<file path="config.mk">
export PLATFORM = asap7
export DESIGN_NAME = tele_rate_ctrl
export DESIGN_NICKNAME = d
export VERILOG_FILES = /design/src/rtl/tele_pkg.sv /design/src/rtl/tele_tick_cnt.sv /design/src/rtl/tele_rate_ctrl.sv
export SDC_FILE = /design/constraint.sdc
export NUM_CORES = 1
export LEC_CHECK = 0
export BUFFER_PORTS_ARGS = -buffer_cell BUFx2_ASAP7_75t_R
export CAP_MARGIN = 20
export CORE_MARGIN = 1
export CORE_UTILIZATION = 57
export CORNER = TC
export CTS_CLUSTER_SIZE = 24
export DETAILED_ROUTE_END_ITERATION = 8
export PLACE_DENSITY_LB_ADDON = 0.12
export SYNTH_ARGS = -nofsm -noshare
export SYNTH_HDL_FRONTEND = slang
export SYNTH_SLANG_ARGS = --single-unit
</file>
<file path="constraint.sdc">
# times in ps, capacitances in fF
create_clock -name i_src_clk -period 1711 [get_ports i_src_clk]
set_input_delay 342.2 -clock i_src_clk [delete_from_list [all_inputs] [get_ports i_src_clk]]
set_output_delay 342.2 -clock i_src_clk [all_outputs]
set_load 1 [all_outputs]
</file>
<file path="src/rtl/tele_pkg.sv">
// Shared types and constants for the tele_txrx rate-control path.
package tele_pkg;

    typedef enum logic [1:0] {
        StIdle = 2'd0,
        StRun  = 2'd1,
        StPend = 2'd2
    } tele_state_e;

    localparam int unsigned TELE_MIN_DIV = 2;
    localparam int unsigned TELE_DIV_W   = 16;

endpackage

</file>
<file path="src/rtl/tele_tick_cnt.sv">
// Period counter with registered tick / tick_mid strobes decoded from the next count.
module tele_tick_cnt
    import tele_pkg::*;
#(
    parameter int unsigned DIV_W = TELE_DIV_W
) (
    input  logic             i_clk,
    input  logic             i_rst,
    input  logic             i_cnt_en,
    input  logic             i_clr,
    input  logic [DIV_W-1:0] i_div,
    input  logic [DIV_W-1:0] i_div_nxt,
    output logic             o_wrap,
    output logic             o_tick,
    output logic             o_tick_mid
);

    localparam logic [DIV_W-1:0] LP_ONE = DIV_W'(1);

    logic [DIV_W-1:0] r_cnt;
    logic [DIV_W-1:0] w_cnt_d;
    logic             w_wrap;
    logic             w_tick_d;
    logic             w_mid_d;
    logic             r_tick;
    logic             r_tick_mid;

    assign w_wrap = (r_cnt == (i_div - LP_ONE));

    always_comb begin
        w_cnt_d = '0;
        if (i_cnt_en && !i_clr && !w_wrap) begin
            w_cnt_d = r_cnt + LP_ONE;
        end
    end

    // Decode against the ratio in force next cycle so a boundary reload strobes correctly.
    assign w_tick_d = !i_clr && (w_cnt_d == (i_div_nxt - LP_ONE));
    assign w_mid_d  = !i_clr && (w_cnt_d == ((i_div_nxt >> 1) - LP_ONE));

    always_ff @(posedge i_clk or posedge i_rst) begin
        if (i_rst) begin
            r_cnt      <= '0;
            r_tick     <= 1'b0;
            r_tick_mid <= 1'b0;
        end else begin
            r_cnt      <= w_cnt_d;
            r_tick     <= w_tick_d;
            r_tick_mid <= w_mid_d;
        end
    end

    assign o_wrap     = w_wrap;
    assign o_tick     = r_tick;
    assign o_tick_mid = r_tick_mid;

endmodule

</file>
<file path="src/rtl/tele_rate_ctrl.sv">
// Single-clock rate controller: strobe generation with boundary-aligned divide-ratio changes.
module tele_rate_ctrl
    import tele_pkg::*;
#(
    parameter int unsigned DIV_W   = TELE_DIV_W,
    parameter int unsigned DIV_RST = 16,
    parameter int unsigned MIN_DIV = TELE_MIN_DIV
) (
    input  logic             i_src_clk,
    input  logic             i_rst_src,
    input  logic             i_en,
    input  logic             i_cfg_req,
    input  logic [DIV_W-1:0] i_cfg_div,
    output logic             o_cfg_ack,
    output logic             o_cfg_err,
    output logic             o_busy,
    output logic [DIV_W-1:0] o_cur_div,
    output logic             o_tick,
    output logic             o_tick_mid
);

    localparam logic [DIV_W-1:0] LP_MIN = DIV_W'(MIN_DIV);
    localparam logic [DIV_W-1:0] LP_RST = DIV_W'(DIV_RST);

    tele_state_e      r_state;
    tele_state_e      w_state_d;
    logic [DIV_W-1:0] r_cur_div;
    logic [DIV_W-1:0] w_cur_div_d;
    logic [DIV_W-1:0] r_pend_div;
    logic [DIV_W-1:0] w_pend_div_d;
    logic             r_ack;
    logic             w_ack_d;
    logic             r_err;
    logic             w_err_d;
    logic             w_req_ok;
    logic             w_req_bad;
    logic             w_wrap;
    logic             w_active;
    logic             w_clr;

    assign w_req_ok  = i_cfg_req && (i_cfg_div >= LP_MIN);
    assign w_req_bad = i_cfg_req && (i_cfg_div < LP_MIN);

    always_comb begin
        w_state_d    = r_state;
        w_cur_div_d  = r_cur_div;
        w_pend_div_d = r_pend_div;
        w_ack_d      = 1'b0;
        w_err_d      = 1'b0;
        case (r_state)
            StIdle: begin
                w_err_d = w_req_bad;
                if (w_req_ok) begin
                    w_cur_div_d = i_cfg_div;
                    w_ack_d     = 1'b1;
                end
                if (i_en) begin
                    w_state_d = StRun;
                end
            end
            StRun: begin
                w_err_d = w_req_bad;
                if (!i_en) begin
                    w_state_d = StIdle;
                    if (w_req_ok) begin
                        w_cur_div_d = i_cfg_div;
                        w_ack_d     = 1'b1;
                    end
                end else if (w_req_ok) begin
                    w_pend_div_d = i_cfg_div;
                    w_state_d    = StPend;
                end
            end
            StPend: begin
                // Requests are ignored here; the requester waits for busy to drop.
                if (!i_en || w_wrap) begin
                    w_cur_div_d = r_pend_div;
                    w_ack_d     = 1'b1;
                    w_state_d   = i_en ? StRun : StIdle;
                end
            end
            default: begin
                w_state_d = StIdle;
            end
        endcase
    end

    always_ff @(posedge i_src_clk or posedge i_rst_src) begin
        if (i_rst_src) begin
            r_state    <= StIdle;
            r_cur_div  <= LP_RST;
            r_pend_div <= '0;
            r_ack      <= 1'b0;
            r_err      <= 1'b0;
        end else begin
            r_state    <= w_state_d;
            r_cur_div  <= w_cur_div_d;
            r_pend_div <= w_pend_div_d;
            r_ack      <= w_ack_d;
            r_err      <= w_err_d;
        end
    end

    assign w_active = (r_state != StIdle);
    assign w_clr    = (w_state_d == StIdle);

    tele_tick_cnt #(
        .DIV_W (DIV_W)
    ) u_tick_cnt (
        .i_clk      (i_src_clk),
        .i_rst      (i_rst_src),
        .i_cnt_en   (w_active),
        .i_clr      (w_clr),
        .i_div      (r_cur_div),
        .i_div_nxt  (w_cur_div_d),
        .o_wrap     (w_wrap),
        .o_tick     (o_tick),
        .o_tick_mid (o_tick_mid)
    );

    assign o_cfg_ack = r_ack;
    assign o_cfg_err = r_err;
    assign o_busy    = (r_state == StPend);
    assign o_cur_div = r_cur_div;

endmodule

</file>
==> flow_metrics.env, run 1 <==
export IMPL_status="finished clean"
export IMPL_die_h_um=13.3
export IMPL_hpwl_um=1260
export IMPL_p_per_area_nw_per_um2=1760
export IMPL_wl_m2_um=632
export IMPL_final_nets=646
export IMPL_coreArea_sq_um=124
export IMPL_crit_family="simple AND/OR/NAND/NOR gates"
export IMPL_num_vias=5376
export IMPL_slowest_stage="OR5x1"
export IMPL_required_ps=1757
export IMPL_initial_core_util=0.584
export IMPL_slew_violations=0
export IMPL_area_sequential_sq_um=20.5
export IMPL_clock_latency_ps=64
export IMPL_crit_chain="BUFx2, OR4x1, OR5x1, OA21x2, AND2x2, OR3x1, AO21x1, OA211x2, AND3x1, AND2x2, AND2x2, XNOR2x2, AND5x1, AND5x2"
export IMPL_timing_final_ws_setup_ps=896
export IMPL_grt_first_pass_wirelength_um=2510
export IMPL_synth_ff_latch_count=54
export IMPL_cts_root_buf="BUFx4"
export IMPL_synth_largest_area_cell="DFFASRHQNx1"
export IMPL_dieArea_sq_um=177
export IMPL_worst_pin_slew_ps=175
export IMPL_cts_setup_buffers=0
export IMPL_yosys_top_cells_count="INVx1, NAND2x1, DFFASRHQNx1"
export IMPL_syn_inst=563
export IMPL_critPathKind="input pin to register"
export IMPL_syn_area_sq_um=72.6
export IMPL_multi_input_area_sq_um=46.0
export IMPL_cp_num_buf_inv=1
export IMPL_fillerInstances=714
export IMPL_hp_class="register to register"
export IMPL_cpPeakStageDelay_ps=59
export IMPL_vdd_drop_max_v=0.00114
export IMPL_ctsResizeCount=0
export IMPL_routed_wl_m4_um=172
export IMPL_cp_max_fo=10
export IMPL_numCtsBuffers=5
export IMPL_cp_depth=14
export IMPL_setup_viol=0
export IMPL_synthFlopType="DFFASRHQNx1"
export IMPL_cp_end_kind="register"
export IMPL_ys_warn_count=1
export IMPL_r2r_end="u_tick_cnt.o_tick_mid"
export IMPL_area_growth_pct=7.67
export IMPL_antenna_left=0
export IMPL_fp_row_count=41
export IMPL_drt_wl_total_um=1610
export IMPL_regToRegStartpoint="o_cur_div[1]"
export IMPL_max_cap_violations=0
export IMPL_die_width_um=13.3
export IMPL_ctsHoldBuffers=0
export IMPL_crit_end="u_tick_cnt.o_tick_mid"
export IMPL_rsz0062_at_grt="false"
export IMPL_h_tree_depth=2
export IMPL_dr_wl_m3_um=770
export IMPL_reg2reg_slack_ps=1028
export IMPL_cts_tree="built"
export IMPL_cp_start_kind="input pin"
export IMPL_fmax_mhz=1230
export IMPL_io_buffers=40
export IMPL_first_iter_violations=178
export IMPL_synthTopCellsByArea="DFFASRHQNx1, XNOR2x2, NAND2x1"
export IMPL_path_clk_slew_ps=34
export IMPL_grt_overflow=0
export IMPL_slew_headroom=0.455
export IMPL_clockBufferDepth=2
export IMPL_place_gp_congestion=0.614
export IMPL_syn_avg_cell_area_sq_um=0.129
export IMPL_viasPerCell=7.58
export IMPL_hold_viol=0
export IMPL_dpl_worst_slack_ps=833
export IMPL_synth_most_common_cell="INVx1"
export IMPL_cts_sinks=54
export IMPL_netlist_area_leader_share=0.282
export IMPL_finalCritPeriodShare=0.476
export IMPL_async_flop_share=1.00
export IMPL_grt_usage=0.111
export IMPL_io_pins=41
export IMPL_crit_arrival_ps=861
export IMPL_leakage_nw=53.0
export IMPL_drc=0
export IMPL_rr_worst_depth=13
export IMPL_whs_ps=69.0
export IMPL_wl_per_cell_um=2.28
export IMPL_grt_max_degree=55
export IMPL_fin_util=0.629
export IMPL_clock_skew_ps=5.46
export IMPL_layout_drive_gt1_share=0.346
export IMPL_yosysUniqueCellTypes=44
export IMPL_cp_startpoint="i_cfg_div[2]"
export IMPL_crit_top_cell="AND2x2"
export IMPL_finalCriticalPeriod_ps=815
export IMPL_ys_seq_area_frac=0.282
export IMPL_grt_pass1_vias=4717
export IMPL_dr_pass1_iters=4
export IMPL_n_antenna_cell=0
export IMPL_fin_tns_setup_ps=0
per-layer routing:
layer,track usage,share of wire
M7,0,0
M2,0.283,0.39
M5,0.0206,0.023
M4,0.0269,0.11
M6,0,0
M3,0.215,0.48
worst register-to-register path, stage delays in order, from the launching register on:
cell	delay [ps]
DFFASRHQNx1	97
AND5x2	72
AND4x2	57
XNOR2x2	30
AND2x2	22
AND5x2	47
AO21x2	38
AO32x1	62
AND4x2	62
AND4x2	46
XNOR2x1	26
XNOR2x1	25
AND5x1	42
AND5x2	41
sequential cells by signal, indices dropped and copies added (netlist names):
signal / cells
o_cfg_ack: 1
o_cfg_err: 1
o_cur_div: 16
r_pend_div: 16
r_state: 2
u_tick_cnt.o_tick: 1
u_tick_cnt.o_tick_mid: 1
u_tick_cnt.r_cnt: 16
layout make-up:
| cell class | instances | share of cell area |
|---|---|---|
| Multi-Input combinational cell | 406 | 0.589 |
| Inverter | 63 | 0.0354 |
| Sequential cell | 54 | 0.262 |
| Clock inverter | 3 | 0.00727 |
| Tie cell | 54 | 0.0302 |
| Clock buffer | 5 | 0.00653 |
| Timing Repair Buffer | 42 | 0.0395 |
| Tap cell | 82 | 0.0306 |
cell families (layout without fill, tap and decap cells):
logic type	after synthesis	count (layout)	share of synthesized area
buffers and inverters	102	113	0.0837
AOI/OAI and AO/OA	109	109	0.178
and+or+nand+nor	229	229	0.305
DFF	54	54	0.282
xor gates and xnor gates	68	68	0.151
other	1	54	0.000602
worst min path at each step:
stage,from,end,cells after the start
2_1_floorplan,r_pend_div[13],r_pend_div[13],2
3_3_place_gp,r_pend_div[10],r_pend_div[10],2
3_5_place_dp,r_pend_div[13],r_pend_div[13],2
4_1_cts,r_pend_div[13],r_pend_div[13],2
5_1_grt,r_pend_div[13],r_pend_div[13],2
6_report,r_pend_div[13],r_pend_div[13],2
through the flow:
step / total power [W] / cells / area (sq um)
floorplan: 0.000108 / 616 / 74.9
global placement: 0.000116 / 701 / 77.1
detailed placement: 0.000117 / 701 / 77.1
CTS: 0.000138 / 709 / 78.2
global route: 0.000143 / 709 / 78.2
finish: 0.000138 / 709 / 78.2
cell usage in the layout, fill, tap and decap left out, types with 2 or more instances in the layout:
cell         Yosys  layout
INVx1           63      62
NAND2x1         59      59
DFFASRHQNx1     54      54
TIEHIx1          1      54
XNOR2x2         48      48
BUFx2           28      40
AND3x1          34      34
OR3x1           29      29
OA21x2          29      29
AND2x2          29      29
AO21x1          21      21
XOR2x2          18      18
AND4x1          16      16
NOR2x1          14      14
OA211x2         12      12
OR4x1           11      11
OR2x2           10      10
OAI21x1          9       9
AOI21x1          9       9
NAND3x1          6       6
BUFx4            0       5
OR5x1            4       4
AND4x2           4       4
AND5x1           4       4
AOI211x1         4       4
AO221x1          4       4
AND5x2           3       3
AO22x1           3       3
NOR3x1           3       3
AO32x1           3       3
OA222x2          3       3
OAI22x1          3       3
AOI22x1          2       2
OA221x2          2       2
OA31x2           2       2
XNOR2x1          2       2
BUFx3            4       2
power breakdown:
part | internal, W | total (W) | leakage [nW] | switching, W
sequential | 0.0000362 | 0.0000459 | 9.08 | 0.00000968
combinational | 0.0000362 | 0.0000707 | 42.8 | 0.0000345
clock | 0.00000673 | 0.0000211 | 1.05 | 0.0000144
Note: power is estimated with default switching activity, not from simulation.
==> run 2: changes to the inputs <==
==> constraint.sdc (replaced) <==
# times in ps, capacitances in fF
create_clock -name i_src_clk -period 760 [get_ports i_src_clk]
set_input_delay 152 -clock i_src_clk [delete_from_list [all_inputs] [get_ports i_src_clk]]
set_output_delay 152 -clock i_src_clk [all_outputs]
set_load 1 [all_outputs]
==> flow_metrics.env, run 2 (synthesized netlist as in run 1, its figures left out) <==
export IMPL_first_iter_violations=144
export IMPL_layout_drive_gt1_share=0.350
export IMPL_finalCriticalPeriod_ps=684
export IMPL_coreArea_sq_um=124
export IMPL_power_frac_seq=0.322
export IMPL_area_sequential_sq_um=20.5
export IMPL_crit_arrival_ps=731
export IMPL_dieArea_sq_um=177
export IMPL_finalCritPeriodShare=0.900
export IMPL_critPathKind="register to register"
export IMPL_dpl_worst_slack_ps=72.3
export IMPL_grt_first_pass_wirelength_um=2500
export IMPL_required_ps=807
export IMPL_final_cell_mix="INVx1, NAND2x1, DFFASRHQNx1, TIEHIx1, XNOR2x2"
export IMPL_switchingPower_w=0.000131
export IMPL_fp_row_count=41
export IMPL_hold_viol=0
export IMPL_drc=0
export IMPL_placed_cell_area_sq_um=77.5
export IMPL_area_growth_pct=8.13
export IMPL_hpwl_um=1270
export IMPL_initial_core_util=0.584
export IMPL_grt_overflow=0
export IMPL_p_per_area_nw_per_um2=3960
export IMPL_fin_tns_setup_ps=0
export IMPL_cts_tree="built"
export IMPL_cts_root_buf="BUFx4"
export IMPL_worst_pin_slew_ps=139
export IMPL_rsz0062_at_grt="false"
export IMPL_leakage_nw=53.4
export IMPL_slew_headroom=0.567
export IMPL_cp_end_kind="register"
export IMPL_comb_power_share=0.527
export IMPL_vdd_drop_max_v=0.00244
export IMPL_die_width_um=13.3
export IMPL_cts_sinks=54
export IMPL_status="finished clean"
export IMPL_clockBufferDepth=2
export IMPL_fillerInstances=720
export IMPL_timing_final_ws_setup_ps=76.1
export IMPL_power_share_switching=0.423
export IMPL_io_pins=41
export IMPL_slew_violations=0
export IMPL_wl_per_cell_um=2.25
export IMPL_clock_skew_ps=6.41
export IMPL_num_vias=5381
export IMPL_p_clk_frac=0.151
export IMPL_die_h_um=13.3
export IMPL_final_common_cell="INVx1"
export IMPL_ctsHoldBuffers=0
export IMPL_grt_pass1_vias=4753
export IMPL_grt_usage=0.110
export IMPL_final_cell_area_sq_um=78.5
export IMPL_final_nets=650
export IMPL_dr_pass1_iters=4
export IMPL_cp_max_fo=13
export IMPL_numCtsBuffers=5
export IMPL_viasPerCell=7.55
export IMPL_fin_util=0.632
export IMPL_cp_start_kind="register"
export IMPL_h_tree_depth=2
export IMPL_grt_max_degree=36
export IMPL_multi_input_area_sq_um=46.0
export IMPL_ctsResizeCount=0
export IMPL_place_gp_congestion=0.621
export IMPL_clock_latency_ps=64
export IMPL_io_buffers=40
export IMPL_hp_class="register to register"
export IMPL_path_clk_slew_ps=35
export IMPL_antenna_left=0
export IMPL_fmax_mhz=1460
export IMPL_setup_viol=0
export IMPL_cts_setup_buffers=0
export IMPL_drt_wl_total_um=1600
export IMPL_n_antenna_cell=0
export IMPL_p_int_w=0.000179
export IMPL_max_cap_violations=0
run 2: cell types whose count changed in the layout (fill, tap and decap cells not counted), sizes merged:
cell  previous run  this run
BUF             47        51
run 2: layer usage:
metal  share of wire  GRT usage  up-vias  wire length [um]
M1                 -          -     1994                 -
M2              0.41      0.283     2975               651
M3              0.47      0.212      371               758
M4             0.093     0.0199       41               149
M5             0.028     0.0276        0                45
M6                 0          0        0                 0
M7                 0          0        -                 0
run 2: final cells by class:
| type | instances | share of cell area |
|---|---|---|
| multi-input combinational | 406 | 0.586 |
| sequential | 54 | 0.261 |
| timing repair buffer | 46 | 0.0438 |
| inverter | 63 | 0.0353 |
| tap | 82 | 0.0304 |
| tie | 54 | 0.0301 |
| clock inverter | 3 | 0.00706 |
| clock buffer | 5 | 0.00650 |
run 2: critical path, cell delays in order, from the launching register on:
cell	delay, ps
DFFASRHQNx1	98
AND5x2	72
AND4x2	54
XNOR2x2	30
AND2x2	21
AND5x2	46
AO21x2	37
AO32x1	62
AND4x2	60
AND4x2	45
XNOR2x1	26
XNOR2x1	24
AND5x1	41
AND5x2	41
run 2: final timing paths:
kind / start / slack (ps) / to / depth (start not counted)
setup / recovery: o_cur_div[1] / 76 / u_tick_cnt.o_tick_mid / 13
hold / removal: r_pend_div[10] / 69 / r_pend_div[10] / 2
setup reg to reg: o_cur_div[1] / 76 / u_tick_cnt.o_tick_mid / 13
hold reg to reg: r_pend_div[10] / 69 / r_pend_div[10] / 2
max in group asynchronous: i_rst_src / 553 / o_cur_div[2] / 3
min in group asynchronous: i_rst_src / 99 / o_cur_div[13] / 2
run 2: power groups by stage:
| stage | Combinational, W | Clock (W) | Sequential [W] |
|---|---|---|---|
| 2_1_floorplan | 0.000150 | 0 | 0.0000939 |
| 3_3_place_gp | 0.000162 | 0 | 0.000102 |
| 3_5_place_dp | 0.000162 | 0 | 0.000102 |
| 4_1_cts | 0.000163 | 0.0000479 | 0.0000998 |
| 5_1_grt | 0.000171 | 0.0000505 | 0.000101 |
| 6_report | 0.000164 | 0.0000471 | 0.000100 |
run 2: through the flow:
step	cells	total power (W)	hold WS (ps)
after floorplan	616	0.000244	68.0
after global placement	705	0.000263	70.9
after detailed placement	705	0.000264	71.1
after CTS	713	0.000311	69.3
after global routing	713	0.000322	70.6
final	713	0.000311	69.0
